$ cat src/rtl/add_sub_acc_ctrl.sv
// -----------------------------------------------------------------------------
// add_sub_acc_ctrl
//
// Sequential control stage wrapped around an external N-bit combinational
// adder/subtractor. Commands (opcode + operand) arrive over a valid/ready
// handshake, one command is executed against the accumulator using the
// external adder, and the result (accumulator + flags) is presented over a
// second valid/ready handshake until the consumer takes it.
//
// Handshake semantics (both sides): a transfer happens on a rising clk edge
// where valid && ready are both 1. In_ready and Out_valid are functions of
// the FSM state only, so neither side has a combinational path to the other.
//
// Ports:
//   clk        rising-edge clock
//   rst        asynchronous reset, active-high
//   In_valid   command valid
//   In_ready   command accepted when In_valid && In_ready (high in IDLE)
//   Op         opcode: 00 LOAD, 01 ADD, 10 SUB, 11 CLEAR
//   D          operand
//   Add_A      to adder A (always the accumulator)
//   Add_B      to adder B (latched operand during EXEC, else 0)
//   Add_Sel    to adder Sel (1 = subtract; only during EXEC of a SUB)
//   Add_S      from adder sum/difference
//   Add_Co     from adder carry out
//   Add_Ov     from adder signed overflow
//   Out_valid  result valid (high in HOLD)
//   Out_ready  downstream accepts the result
//   Acc        accumulator value
//   Co_flag    carry out (for SUB: 1 = no borrow)
//   Ov_flag    signed overflow
//   Z_flag     Acc == 0
//   Neg_flag   Acc[N-1]
// -----------------------------------------------------------------------------
module add_sub_acc_ctrl #(
    parameter int N = 4
) (
    input  logic         clk,
    input  logic         rst,
    input  logic         In_valid,
    output logic         In_ready,
    input  logic [1:0]   Op,
    input  logic [N-1:0] D,
    output logic [N-1:0] Add_A,
    output logic [N-1:0] Add_B,
    output logic         Add_Sel,
    input  logic [N-1:0] Add_S,
    input  logic         Add_Co,
    input  logic         Add_Ov,
    output logic         Out_valid,
    input  logic         Out_ready,
    output logic [N-1:0] Acc,
    output logic         Co_flag,
    output logic         Ov_flag,
    output logic         Z_flag,
    output logic         Neg_flag
);

    localparam logic [1:0] OP_LOAD  = 2'b00;
    localparam logic [1:0] OP_ADD   = 2'b01;
    localparam logic [1:0] OP_SUB   = 2'b10;
    localparam logic [1:0] OP_CLEAR = 2'b11;

    typedef enum logic [1:0] {
        IDLE = 2'd0,
        EXEC = 2'd1,
        HOLD = 2'd2
    } state_t;

    state_t       state;
    state_t       state_next;

    logic [1:0]   op_r;
    logic [N-1:0] d_r;

    logic         accept;
    logic [N-1:0] acc_next;
    logic         co_next;
    logic         ov_next;

    // ------------------------------------------------------------------
    // FSM state register
    // ------------------------------------------------------------------
    always_ff @(posedge clk or posedge rst) begin
        if (rst) begin
            state <= IDLE;
        end else begin
            state <= state_next;
        end
    end

    // ------------------------------------------------------------------
    // FSM next state and state-only handshake outputs
    // ------------------------------------------------------------------
    always_comb begin
        state_next = state;
        In_ready   = 1'b0;
        Out_valid  = 1'b0;
        case (state)
            IDLE: begin
                In_ready = 1'b1;
                if (In_valid) begin
                    state_next = EXEC;
                end
            end
            EXEC: begin
                // Always exactly one cycle: the adder result is captured on
                // the edge that leaves this state.
                state_next = HOLD;
            end
            HOLD: begin
                Out_valid = 1'b1;
                if (Out_ready) begin
                    state_next = IDLE;
                end
            end
            default: begin
                state_next = IDLE;
            end
        endcase
    end

    assign accept = (state == IDLE) && In_valid;

    // ------------------------------------------------------------------
    // Adder drive. Outside EXEC the adder sees Acc + 0 so its outputs are
    // quiet and predictable; they are never sampled there anyway.
    // ------------------------------------------------------------------
    always_comb begin
        Add_A   = Acc;
        Add_B   = '0;
        Add_Sel = 1'b0;
        if (state == EXEC) begin
            Add_B   = d_r;
            Add_Sel = (op_r == OP_SUB);
        end
    end

    // ------------------------------------------------------------------
    // Command register: captured only on the accepting edge, so a command
    // presented outside IDLE is left on the bus unconsumed.
    // ------------------------------------------------------------------
    always_ff @(posedge clk or posedge rst) begin
        if (rst) begin
            op_r <= OP_LOAD;
            d_r  <= '0;
        end else if (accept) begin
            op_r <= Op;
            d_r  <= D;
        end
    end

    // ------------------------------------------------------------------
    // Result selection for the EXEC->HOLD edge
    // ------------------------------------------------------------------
    always_comb begin
        acc_next = Acc;
        co_next  = Co_flag;
        ov_next  = Ov_flag;
        case (op_r)
            OP_LOAD: begin
                acc_next = d_r;
                co_next  = 1'b0;
                ov_next  = 1'b0;
            end
            OP_ADD, OP_SUB: begin
                acc_next = Add_S;
                co_next  = Add_Co;
                ov_next  = Add_Ov;
            end
            OP_CLEAR: begin
                acc_next = '0;
                co_next  = 1'b0;
                ov_next  = 1'b0;
            end
            default: begin
                acc_next = Acc;
            end
        endcase
    end

    // ------------------------------------------------------------------
    // Accumulator and flags. Z/Neg are registered from the new value in the
    // same edge so all five outputs switch together.
    // ------------------------------------------------------------------
    always_ff @(posedge clk or posedge rst) begin
        if (rst) begin
            Acc      <= '0;
            Co_flag  <= 1'b0;
            Ov_flag  <= 1'b0;
            Z_flag   <= 1'b1;
            Neg_flag <= 1'b0;
        end else if (state == EXEC) begin
            Acc      <= acc_next;
            Co_flag  <= co_next;
            Ov_flag  <= ov_next;
            Z_flag   <= (acc_next == '0);
            Neg_flag <= acc_next[N-1];
        end
    end

endmodule

$ cat config.mk
export PLATFORM = asap7
export DESIGN_NAME = add_sub_acc_ctrl
export DESIGN_NICKNAME = d
export VERILOG_FILES = /design/src/rtl/add_sub_acc_ctrl.sv
export SDC_FILE = /design/constraint.sdc
export NUM_CORES = 1
export LEC_CHECK = 0
export ABC_AREA = 1
export BUFFER_PORTS_ARGS = -buffer_cell BUFx3_ASAP7_75t_R
export CORE_ASPECT_RATIO = 1.25
export CORE_UTILIZATION = 45
export CORNER = WC
export CTS_BUF_LIST = BUFx8_ASAP7_75t_R
export DETAILED_ROUTE_END_ITERATION = 6
export HOLD_SLACK_MARGIN = 5.0
export PLACE_DENSITY = 0.77
export SLEW_MARGIN = 40
export SYNTH_ARGS = -nofsm -noshare
export SYNTH_HDL_FRONTEND = slang
export SYNTH_SLANG_ARGS = --single-unit
$ cat constraint.sdc
# times in ps, capacitances in fF
create_clock -name clk -period 275 [get_ports clk]
set_input_delay 55 -clock clk [delete_from_list [all_inputs] [get_ports clk]]
set_output_delay 55 -clock clk [all_outputs]
set_load 2 [all_outputs]
Yosys cells after proc, flatten, opt, wreduce, memory -nomap -nowiden
Index checks and enable logic that the tools add are counted.

Bits in registers: 16. Latch bits: 0. Bits in writable memories: 0. Memory bits (read-only): 0. Input port bits: 16. Memories: 0.

$add $sub $neg: 0. $mul: 0. Div/mod/pow operators: 0. Magnitude comparators: 0. Equality and inequality tests: 7. Shift-type cells: 0. Muxes and demuxes: 10. Bitwise gates (word level): 0. Reduce and logical (&&, ||, !) cells: 7.

Operators by type and width (number): $pmux W4 S3 (1); $eq A2 B2 Y1 const B (3); $pmux W2 S3 (1); $eq A2 B1 Y1 const B (2); $logic_not A2 Y1 (2); $logic_not A4 Y1 (1); $mux W2 (2); $mux W4 (1); $ne A2 B2 Y1 const B (2); $pmux W1 S2 (2); $reduce_or A2 Y1 (2); $mux W1 (3); $reduce_and A2 Y1 (1); $logic_and A1 B1 Y1 (1).

Depth between registers and ports, before layout
Gate-level depths: netlist of run 1.

Depth after elaboration: 4. Depth in mapped cells: 6.

Least setup slack after synthesis of run 1
OpenSTA, ideal clock, no wires.

Kind: register to output. Start point: register state[1]. End point: output Add_B[0]. Data arrival time: 251.7 ps. Data required time: 220.0 ps. Setup slack: -31.7 ps. Stages on the path, launching flop included: 6. Path buffers: 1. Cells stage by stage: DFFASRHQNx1 -> INVx2 -> NOR2x2 -> BUFx6f -> INVx3 -> NOR2x1.

Longest elaborated chain between the ends: 2.

RTL lines: start: declaration (RTL line 70) `state_t state;`; start signal: assignment (RTL line 88) `state <= state_next;`; $eq A2 B1 Y1 (RTL line 133) `if (state == EXEC) begin`; $mux W4 (RTL line 133); end: declaration (RTL line 45) `output logic [N-1:0] Add_B,`.

No other way between the ends.

Worst setup path in the final report of run 1
Start point: register state[1]. End point: output Add_Sel.

Longest elaborated chain between the ends: 2.

RTL lines: $eq A2 B1 Y1 (RTL line 133); $mux W1 (RTL line 133); end: declaration (RTL line 46) `output logic Add_Sel,`.

No other way between the ends.

==> impl_metrics.env, run 1 <==
export IMPL_grt_max_degree=14
export IMPL_syn_inst=88
export IMPL_start_util_pct=46.9
export IMPL_final_fill_count=140
export IMPL_r2r_start="state[1]"
export IMPL_min_path_type="primary input to asynchronous set/reset pin"
export IMPL_synth_area_um2=12.2
export IMPL_placed_area_um2=17.3
export IMPL_rsz0062_at_grt="true"
export IMPL_p_sw_share_pct=39.8
export IMPL_cts_buffer_depth=2
export IMPL_clk_latency_ps=61
export IMPL_endpoint_kind="output port"
export IMPL_synth_distinct_cells=20
export IMPL_die_h_um=7.82
export IMPL_outcome="complete, but fails checks"
export IMPL_power_frac_clock_pct=11.8
export IMPL_drtIter0Drc=3
export IMPL_tightest_slew_ps=90.2
export IMPL_fin_crit_sh_pct=126
export IMPL_overflow=0
export IMPL_crit_type="flop to output port"
export IMPL_portBuffers=34
export IMPL_cts_max_level=1
export IMPL_crit_arrival_ps=291
export IMPL_relSlewSlack_pct=71.8
export IMPL_fin_area_um2=19.1
export IMPL_period_minus_slack_ps=346
export IMPL_fin_worst_skew_ps=1.85
export IMPL_die_w_um=6.66
export IMPL_vias=914
export IMPL_wl_per_cell_um=1.24
export IMPL_synth_commonest_cells="NOR2x1 (19), DFFASRHQNx1 (15), INVx1 (13)"
export IMPL_synthArstFlopShare_pct=100
export IMPL_hold_viol=0
export IMPL_fin_nets=165
export IMPL_routabilityCongestion=0.494
export IMPL_syn_area_per_cell_um2=0.139
export IMPL_io_pins=35
export IMPL_synth_top_cell_by_area="DFFASRHQNx1"
export IMPL_cts_sinks=15
export IMPL_cp_required_ps=220
export IMPL_utilization_pct=73.3
export IMPL_drv_slew=0
export IMPL_seqPwrFrac_pct=26.9
export IMPL_failed_checks="setup timing"
export IMPL_synthTopCellsByArea="DFFASRHQNx1 (47%), NOR2x1 (14%), AOI21x1 (7.6%)"
export IMPL_dp_cells=180
export IMPL_dpl_hpwl_um=200
export IMPL_setup_violations=21
export IMPL_start_kind="flop"
export IMPL_path_clk_slew_ps=19
export IMPL_p_per_area_nw_per_um2=20200
export IMPL_die_area_um2=52.1
export IMPL_drive_above_1_share_pct=45.9
export IMPL_yosysWarnings=1
export IMPL_rows=21
export IMPL_fin_cells=190
export IMPL_synth_yosys_seq_area_share_pct=46.6
export IMPL_grtUsageTotal_pct=6.33
export IMPL_synthToLayoutAreaGrowth_pct=56.3
export IMPL_synth_ff_type="DFFASRHQNx1"
export IMPL_irDropWorstVdd_mv=9.70
export IMPL_n_antenna_cell=0
export IMPL_grt_pass1_wl_um=415
export IMPL_hold_slack_ps=9.42
export IMPL_switchingPower_uw=153
export IMPL_viasPerCell=4.81
export IMPL_synth_most_common_cell="NOR2x1"
export IMPL_setup_tns_ps=-805
export IMPL_startpoint="state[1]"
export IMPL_first_global_vias=993
export IMPL_drv_cap=0
export IMPL_p_leak_uw=0.225
export IMPL_firstDrtPassIters=2
export IMPL_cts_root_buf="BUFx8"
export IMPL_drtAntennaViolNets=0
export IMPL_drc=0
export IMPL_numCtsBuffers=3
export IMPL_tritoncts="built"
export IMPL_p_int_uw=231
export IMPL_fmax_mhz=2890
export IMPL_p_comb_share_pct=61.3
export IMPL_path_max_fanout=6
export IMPL_netlist_area_leader_share_pct=46.6
export IMPL_ys_ff_latch=15
export IMPL_ctsHoldBuffers=0
export IMPL_drt_total_wl_um=236
export IMPL_core_area_um2=26.0
export IMPL_worst_slack_ps=-70.9
## cells by family (layout without fill, tap and decap cells)
logic type             after synthesis  in the layout  synth area share (%)
AND/OR/NAND/NOR                     29             29                  22.7
buffers and inverters               22             68                  12.1
AO/OA/AOI/OAI                       20             20                  17.0
flip-flops                          15             15                  46.6
other                                1             15                 0.358
XOR/XNOR                             1              1                  1.31
## final timing paths
kind | endpoint | slack (ps) | cells after the start
min in group clk | d_r[3] | 22 | 2
max in group asynchronous | Z_flag | 163 | 3
min | Ov_flag | 9 | 2
max reg2reg | Co_flag | -46 | 7
min reg2reg | Acc[2] | 105 | 2
max | Add_Sel | -71 | 5
## power by group through the flow
stage	combinational (uW)	sequential, uW	clock [uW]
CTS	224	103	46.3
global placement	201	109	0
finish	236	103	45.6
detailed placement	205	109	0
global route	248	105	47.7
floorplan	150	111	0
## area by class of cell
| type | count | area (um2) | share of cell area [%] |
|---|---|---|---|
| Sequential cell | 15 | 5.69 | 29.8 |
| Inverter | 15 | 0.802 | 4.20 |
| Timing Repair Buffer | 49 | 4.84 | 25.4 |
| Tap cell | 42 | 1.22 | 6.42 |
| Clock buffer | 3 | 0.525 | 2.75 |
| Clock inverter | 1 | 0.0437 | 0.229 |
| Tie cell | 15 | 0.656 | 3.44 |
| Multi-Input combinational cell | 50 | 5.29 | 27.8 |
## cell usage in the layout, fill, tap and decap left out, drive strengths merged
| master | synthesis | layout |
|---|---|---|
| TIEHI | 1 | 15 |
| BUF | 7 | 52 |
| AOI21 | 8 | 8 |
| AND2 | 1 | 1 |
| DFFASRHQN | 15 | 15 |
| AO21 | 10 | 10 |
| OAI21 | 2 | 2 |
| NOR2 | 20 | 20 |
| XOR2 | 1 | 1 |
| AND3 | 3 | 3 |
| NAND2 | 5 | 5 |
| INV | 15 | 16 |
## state kept, by name, summed over array words and instances, names as in the netlist
signal	flops
state	2
Co_flag	1
Z_flag	1
Ov_flag	1
d_r	4
op_r	2
Neg_flag	1
Acc	3
## through the flow
step	power (uW)	setup WS (ps)
6_report	385	-70.9
5_1_grt	401	-78.8
4_1_cts	373	-71.1
3_5_place_dp	314	-29.9
3_3_place_gp	309	-27.6
2_1_floorplan	261	-21.9
## layer usage
| layer | track usage, % | wire length (um) | up-vias |
|---|---|---|---|
| M4 | 2.82 | 23 | 20 |
| M5 | 3.07 | 17 | 0 |
| M3 | 14.1 | 124 | 50 |
| M6 | 0 | 0 | 0 |
| M7 | 0 | 0 | - |
| M1 | - | - | 368 |
| M2 | 10.8 | 70 | 476 |
## critical path, cell delays in order (launching register included)
cell and delay, ps:
DFFASRHQNx1 100, INVx2 24, NOR2x2 28, INVx8 26, NOR2x2 19, BUFx6f 30
## timing repair
action | 4_1_cts | 5_1_grt
setup buffers | 4 | 2
pin swaps | 1 | 2
setup endpoints to repair | 25 | 21
gates resized for setup | 9 | 13
(Power assumes the default switching activity.)
==> run 2, diff against run 1 <==
Settings changed: CAP_MARGIN set to 20, CORE_ASPECT_RATIO 1.25 to 0.9.
==> impl_metrics.env, run 2 (same netlist as run 1, synthesis figures left out) <==
export IMPL_reg_top3="d_r x4, Acc x3"
export IMPL_cts_root_buf="BUFx8"
export IMPL_clk_latency_ps=61
export IMPL_vias=903
export IMPL_cp_required_ps=220
export IMPL_tritoncts="built"
export IMPL_cts_sinks=15
export IMPL_setup_tns_ps=-1000
export IMPL_drc=0
export IMPL_top_register="d_r"
export IMPL_post_place_ws_ps=-31.2
export IMPL_power_frac_clock_pct=11.8
export IMPL_cts_max_level=1
export IMPL_period_minus_slack_ps=347
export IMPL_numCtsBuffers=3
export IMPL_hold_viol=0
export IMPL_p_leak_uw=0.226
export IMPL_path_buf_inv=3
export IMPL_path_clk_slew_ps=19
export IMPL_cpMostUsedCell="NOR2x2"
export IMPL_drive_above_1_share_pct=48.0
export IMPL_failed_checks="setup timing"
export IMPL_fin_worst_skew_ps=1.94
export IMPL_grtUsageTotal_pct=6.44
export IMPL_synthToLayoutAreaGrowth_pct=56.9
export IMPL_rsz0062_at_grt="true"
export IMPL_setup_violations=20
export IMPL_switchingPower_uw=157
export IMPL_min_path_type="primary input to asynchronous set/reset pin"
export IMPL_die_h_um=6.94
export IMPL_cts_buffer_depth=2
export IMPL_core_area_um2=26.5
export IMPL_endpoint_kind="output port"
export IMPL_largest_reg_flops=4
export IMPL_crit_type="flop to output port"
export IMPL_p_sw_share_pct=40.1
export IMPL_path_max_fanout=6
export IMPL_relSlewSlack_pct=71.9
export IMPL_p_total_uw=391
export IMPL_start_util_pct=46.0
export IMPL_area_sequential_um2=5.69
export IMPL_viasPerCell=4.80
export IMPL_grt_pass1_wl_um=441
export IMPL_tightest_slew_ps=90.1
export IMPL_fin_crit_sh_pct=126
export IMPL_p_comb_share_pct=61.1
export IMPL_irDropWorstVdd_mv=9.82
export IMPL_first_global_vias=977
export IMPL_rows=18
export IMPL_slowest_stage="DFFASRHQNx1"
export IMPL_final_fill_count=144
export IMPL_worst_slack_ps=-72.4
export IMPL_grt_max_degree=10
export IMPL_drtIter0Drc=1
export IMPL_overflow=0
export IMPL_fmax_mhz=2880
export IMPL_portBuffers=34
export IMPL_n_antenna_cell=0
export IMPL_drtAntennaViolNets=0
export IMPL_multi_input_area_um2=5.39
export IMPL_critical_path_top_delay_family="flip-flops"
export IMPL_drt_total_wl_um=257
export IMPL_cp_slowest_stage_delay_ps=101
export IMPL_start_kind="flop"
export IMPL_drv_cap=0
export IMPL_wl_per_cell_um=1.37
export IMPL_outcome="complete, but fails checks"
export IMPL_fin_nets=169
export IMPL_firstDrtPassIters=2
export IMPL_dpl_hpwl_um=191
export IMPL_seqPwrFrac_pct=27.1
export IMPL_p_per_area_nw_per_um2=20400
export IMPL_utilization_pct=72.2
export IMPL_final_common_cell="BUFx3"
export IMPL_die_w_um=7.49
export IMPL_io_pins=35
export IMPL_die_area_um2=52.0
export IMPL_routabilityCongestion=0.467
export IMPL_p_int_uw=234
export IMPL_drv_slew=0
export IMPL_layout_common_cells="BUFx3 (33), DFFASRHQNx1 (15), TIEHIx1 (15), NOR2x1 (14)"
export IMPL_crit_chain="INVx2 -> NOR2x2 -> INVx8 -> NOR2x2 -> BUFx6f"
export IMPL_crit_arrival_ps=292
run 2: per-stage QoR:
stage               std cells  hold WS (ps)  area (um2)
finish                    188          7.70        19.1
global route              188          11.2        19.1
CTS                       184          8.71        18.6
detailed placement        173          78.9        17.0
global placement          173          78.8        17.0
floorplan                 102          65.6        13.2
run 2: power groups by stage:
stage / logic, uW / registers [uW] / clock network (uW)
6_report: 239 / 106 / 46.0
5_1_grt: 251 / 108 / 48.4
4_1_cts: 227 / 105 / 46.5
3_5_place_dp: 200 / 112 / 0
3_3_place_gp: 197 / 111 / 0
2_1_floorplan: 150 / 111 / 0
run 2: path summary, 6_finish.rpt:
kind | start | endpoint | slack [ps] | cells after the start
max in group asynchronous | rst | d_r[1] | 171 | 3
worst min-delay path | rst | Acc[2] | 8 | 2
min in group clk | D[2] | d_r[2] | 22 | 2
worst max register to register | state[0] | Co_flag | -54 | 6
worst min register to register | Acc[1] | Acc[1] | 107 | 3
worst max-delay path | state[1] | Add_B[3] | -72 | 5
run 2: metal layers:
metal,track usage (%),wire length [um],vias to the layer above
M1,-,-,378
M7,0,0,-
M4,2.34,16,22
M5,3.15,14,0
M2,12.1,88,456
M6,0,0,0
M3,13.9,137,47
run 2: worst reg2reg max path: cells and delay by family (launching register included):
family / cells / stage delay [ps]
AOI/OAI and AO/OA: 1 / 25
DFF: 1 / 108
and+or+nand+nor: 2 / 76
buffers and inverters: 3 / 92
run 2: what timing repair did:
| item | CTS | global route |
|---|---|---|
| setup endpoints to repair | 25 | 27 |
| resized for setup | 13 | 9 |
| setup buffers | 6 | 6 |
| hold buffers | 0 | 0 |
| pin swaps | 2 | 3 |
| cloned | 1 | 0 |
run 2: final cells by class:
| class | count | area share, % |
|---|---|---|
| Tap cell | 36 | 5.48 |
| Inverter | 15 | 4.27 |
| Timing Repair Buffer | 52 | 26.0 |
| Clock buffer | 3 | 2.74 |
| Clock inverter | 1 | 0.228 |
| Multi-Input combinational cell | 51 | 28.2 |
| Tie cell | 15 | 3.43 |
| Sequential cell | 15 | 29.7 |
==> run 3, diff against run 2 <==
Settings changed: ABC_AREA 1 to not set, PLACE_DENSITY 0.77 to 0.76.
Clock period 275 ps to 285 ps, I/O delays scaled along.
==> impl_metrics.env, run 3 <==
export IMPL_outcome="complete, but fails checks"
export IMPL_failed_checks="setup timing"
export IMPL_reg2reg_to="Z_flag"
export IMPL_final_common_cell="BUFx3"
export IMPL_endpoint_kind="output port"
export IMPL_synth_distinct_cells=22
export IMPL_synth_most_common_cell="DFFASRHQNx1"
export IMPL_n_antenna_cell=0
export IMPL_drc=0
export IMPL_drtAntennaViolNets=0
export IMPL_drt_total_wl_um=283
export IMPL_start_util_pct=46.8
export IMPL_cts_max_level=1
export IMPL_synthToLayoutAreaGrowth_pct=59.8
export IMPL_grt_max_degree=12
export IMPL_grt_pass1_wl_um=473
export IMPL_synth_xor_area_share_pct=1.29
export IMPL_clk_latency_ps=62
export IMPL_tightest_slew_ps=79.3
export IMPL_hold_viol=0
export IMPL_rsz0062_at_grt="true"
export IMPL_crit_arrival_ps=287
export IMPL_r2r_start="op_r[0]"
export IMPL_fin_worst_skew_ps=2.01
export IMPL_synth_yosys_seq_area_share_pct=45.9
export IMPL_drv_slew=0
export IMPL_crit_path_end="Add_B[2]"
export IMPL_die_area_um2=52.6
export IMPL_reg_top3="d_r x4, Acc x3"
export IMPL_irDropWorstVdd_mv=11.3
export IMPL_p_per_area_nw_per_um2=20400
export IMPL_cts_buffer_depth=2
export IMPL_synth_comb_area_leader="compound AO/OA/AOI/OAI gates"
export IMPL_min_path_type="primary input to flop"
export IMPL_fmax_mhz=2910
export IMPL_die_h_um=6.98
export IMPL_synth_top_cell_by_area="DFFASRHQNx1"
export IMPL_largest_reg_flops=4
export IMPL_fin_nets=183
export IMPL_syn_inst=92
export IMPL_dpl_hpwl_um=219
export IMPL_overflow=0
export IMPL_relSlewSlack_pct=75.2
export IMPL_portBuffers=34
export IMPL_startpoint="state[0]"
export IMPL_start_kind="flop"
export IMPL_fin_area_um2=19.8
export IMPL_fin_cells=202
export IMPL_vias=1098
export IMPL_path_max_fanout=5
export IMPL_viasPerCell=5.44
export IMPL_core_area_um2=26.5
export IMPL_hold_slack_ps=26.9
export IMPL_synth_simple_area_share_pct=16.2
export IMPL_r2r_slack_ps=-39
export IMPL_path_clk_slew_ps=20
export IMPL_utilization_pct=74.7
export IMPL_rows=18
export IMPL_drt_m2_wl_um=96
export IMPL_setup_violations=20
export IMPL_worst_slack_ps=-59.1
export IMPL_drv_cap=0
export IMPL_placed_area_um2=17.8
export IMPL_synth_area_um2=12.4
export IMPL_synthArstFlopShare_pct=100
export IMPL_period_minus_slack_ps=344
export IMPL_p_leak_uw=0.224
export IMPL_synth_ff_type="DFFASRHQNx1"
export IMPL_setup_tns_ps=-782
export IMPL_firstDrtPassIters=2
export IMPL_m4_length_um=22
export IMPL_routabilityCongestion=0.468
export IMPL_synth_fa_ha_area_share_pct=0
export IMPL_synthTopCellsByArea="DFFASRHQNx1 (46%), AO21x1 (9.2%), OA21x2 (7.4%)"
export IMPL_m3_length_um=151
export IMPL_synth_compound_area_share_pct=25.5
export IMPL_drtIter0Drc=20
export IMPL_dp_cells=186
export IMPL_die_w_um=7.53
export IMPL_fin_crit_sh_pct=121
export IMPL_numCtsBuffers=3
export IMPL_synth_commonest_cells="DFFASRHQNx1 (15), INVx1 (14), AO21x1 (13)"
export IMPL_cp_required_ps=228
export IMPL_tritoncts="built"
export IMPL_drive_above_1_share_pct=55.4
export IMPL_first_global_vias=1121
export IMPL_io_pins=35
export IMPL_cts_root_buf="BUFx8"
export IMPL_layout_common_cells="BUFx3 (42), BUFx2 (17), DFFASRHQNx1 (15), TIEHIx1 (15), INVx1 (14)"
export IMPL_syn_area_per_cell_um2=0.135
export IMPL_netlist_area_leader_share_pct=45.9
export IMPL_wl_per_cell_um=1.40
export IMPL_yosysWarnings=1
export IMPL_r2r_cells=5
export IMPL_cts_sinks=15
export IMPL_grtUsageTotal_pct=6.98
export IMPL_top_register="d_r"
export IMPL_ys_ff_latch=15
export IMPL_crit_type="flop to output port"
run 3: cell count changes in the layout (fill, tap and decap cells not counted), moves of 5 or more:
| cell | before | now |
|---|---|---|
| AO21x1 | 8 | 13 |
| NOR2x2 | 6 | 0 |
| OA21x2 | 0 | 9 |
| BUFx2 | 11 | 17 |
| AOI21x1 | 8 | 2 |
| NOR2x1 | 14 | 2 |
| BUFx3 | 33 | 42 |
run 3: timing repair:
| item | in CTS | in global routing |
|---|---|---|
| cloned | 0 | 0 |
| resized for setup | 13 | 1 |
| endpoints found under the setup margin | 20 | 22 |
| setup buffers | 7 | 5 |
| endpoints found under the hold margin | 0 | 1 |
| hold buffers | 0 | 1 |
| pin swaps | 6 | 0 |
run 3: cells by family (layout without fill, tap and decap cells):
| kind of cell | after synthesis | count (layout) |
|---|---|---|
| other | 1 | 15 |
| AOI/OAI and AO/OA | 30 | 30 |
| xor gates and xnor gates | 1 | 1 |
| and+or+nand+nor | 21 | 21 |
| DFF | 15 | 15 |
| buffers and inverters | 24 | 84 |
run 3: metal layers:
metal	track usage [%]	share of wire, %	vias to the layer above
M1	-	-	430
M2	12.6	34	588
M3	16.0	53	63
M4	2.10	7.8	17
M5	3.20	4.6	0
M6	0	0	0
M7	0	0	-
run 3: final cells by class:
type,count,area [um2]
Clock buffer,3,0.525
Clock inverter,1,0.0583
Fill cell,147,6.71
Inverter,17,0.816
Multi-Input combinational cell,52,5.51
Sequential cell,15,5.69
Tap cell,36,1.05
Tie cell,15,0.656
Timing Repair Buffer,63,5.50
run 3: worst min path at each step:
stage          startpoint       end  slack (ps)  cells past startpoint
2_1_floorplan    Add_S[3]  Neg_flag          66                      2
3_3_place_gp          rst    Acc[1]          73                      2
3_5_place_dp          rst    Acc[1]          74                      2
4_1_cts               rst    Acc[1]           6                      2
5_1_grt              D[1]    d_r[1]          27                      2
6_report        Out_ready  state[1]          27                      3
run 3: power breakdown:
| part | internal, uW | switching, uW |
|---|---|---|
| clock network | 28.7 | 17.7 |
| logic | 148 | 112 |
| registers | 84.8 | 11.9 |
run 3: metrics by stage:
stage / power, uW / worst slack (ps)
5_1_grt: 418 / -62.6
3_5_place_dp: 323 / -31.1
6_report: 403 / -59.1
3_3_place_gp: 318 / -23.9
4_1_cts: 395 / -59.0
2_1_floorplan: 249 / -52.8
run 3: critical path, stage by stage (launching register included):
cell         delay [ps]
DFFASRHQNx1          99
INVx2                26
BUFx6f               31
AND3x1               39
BUFx3                30
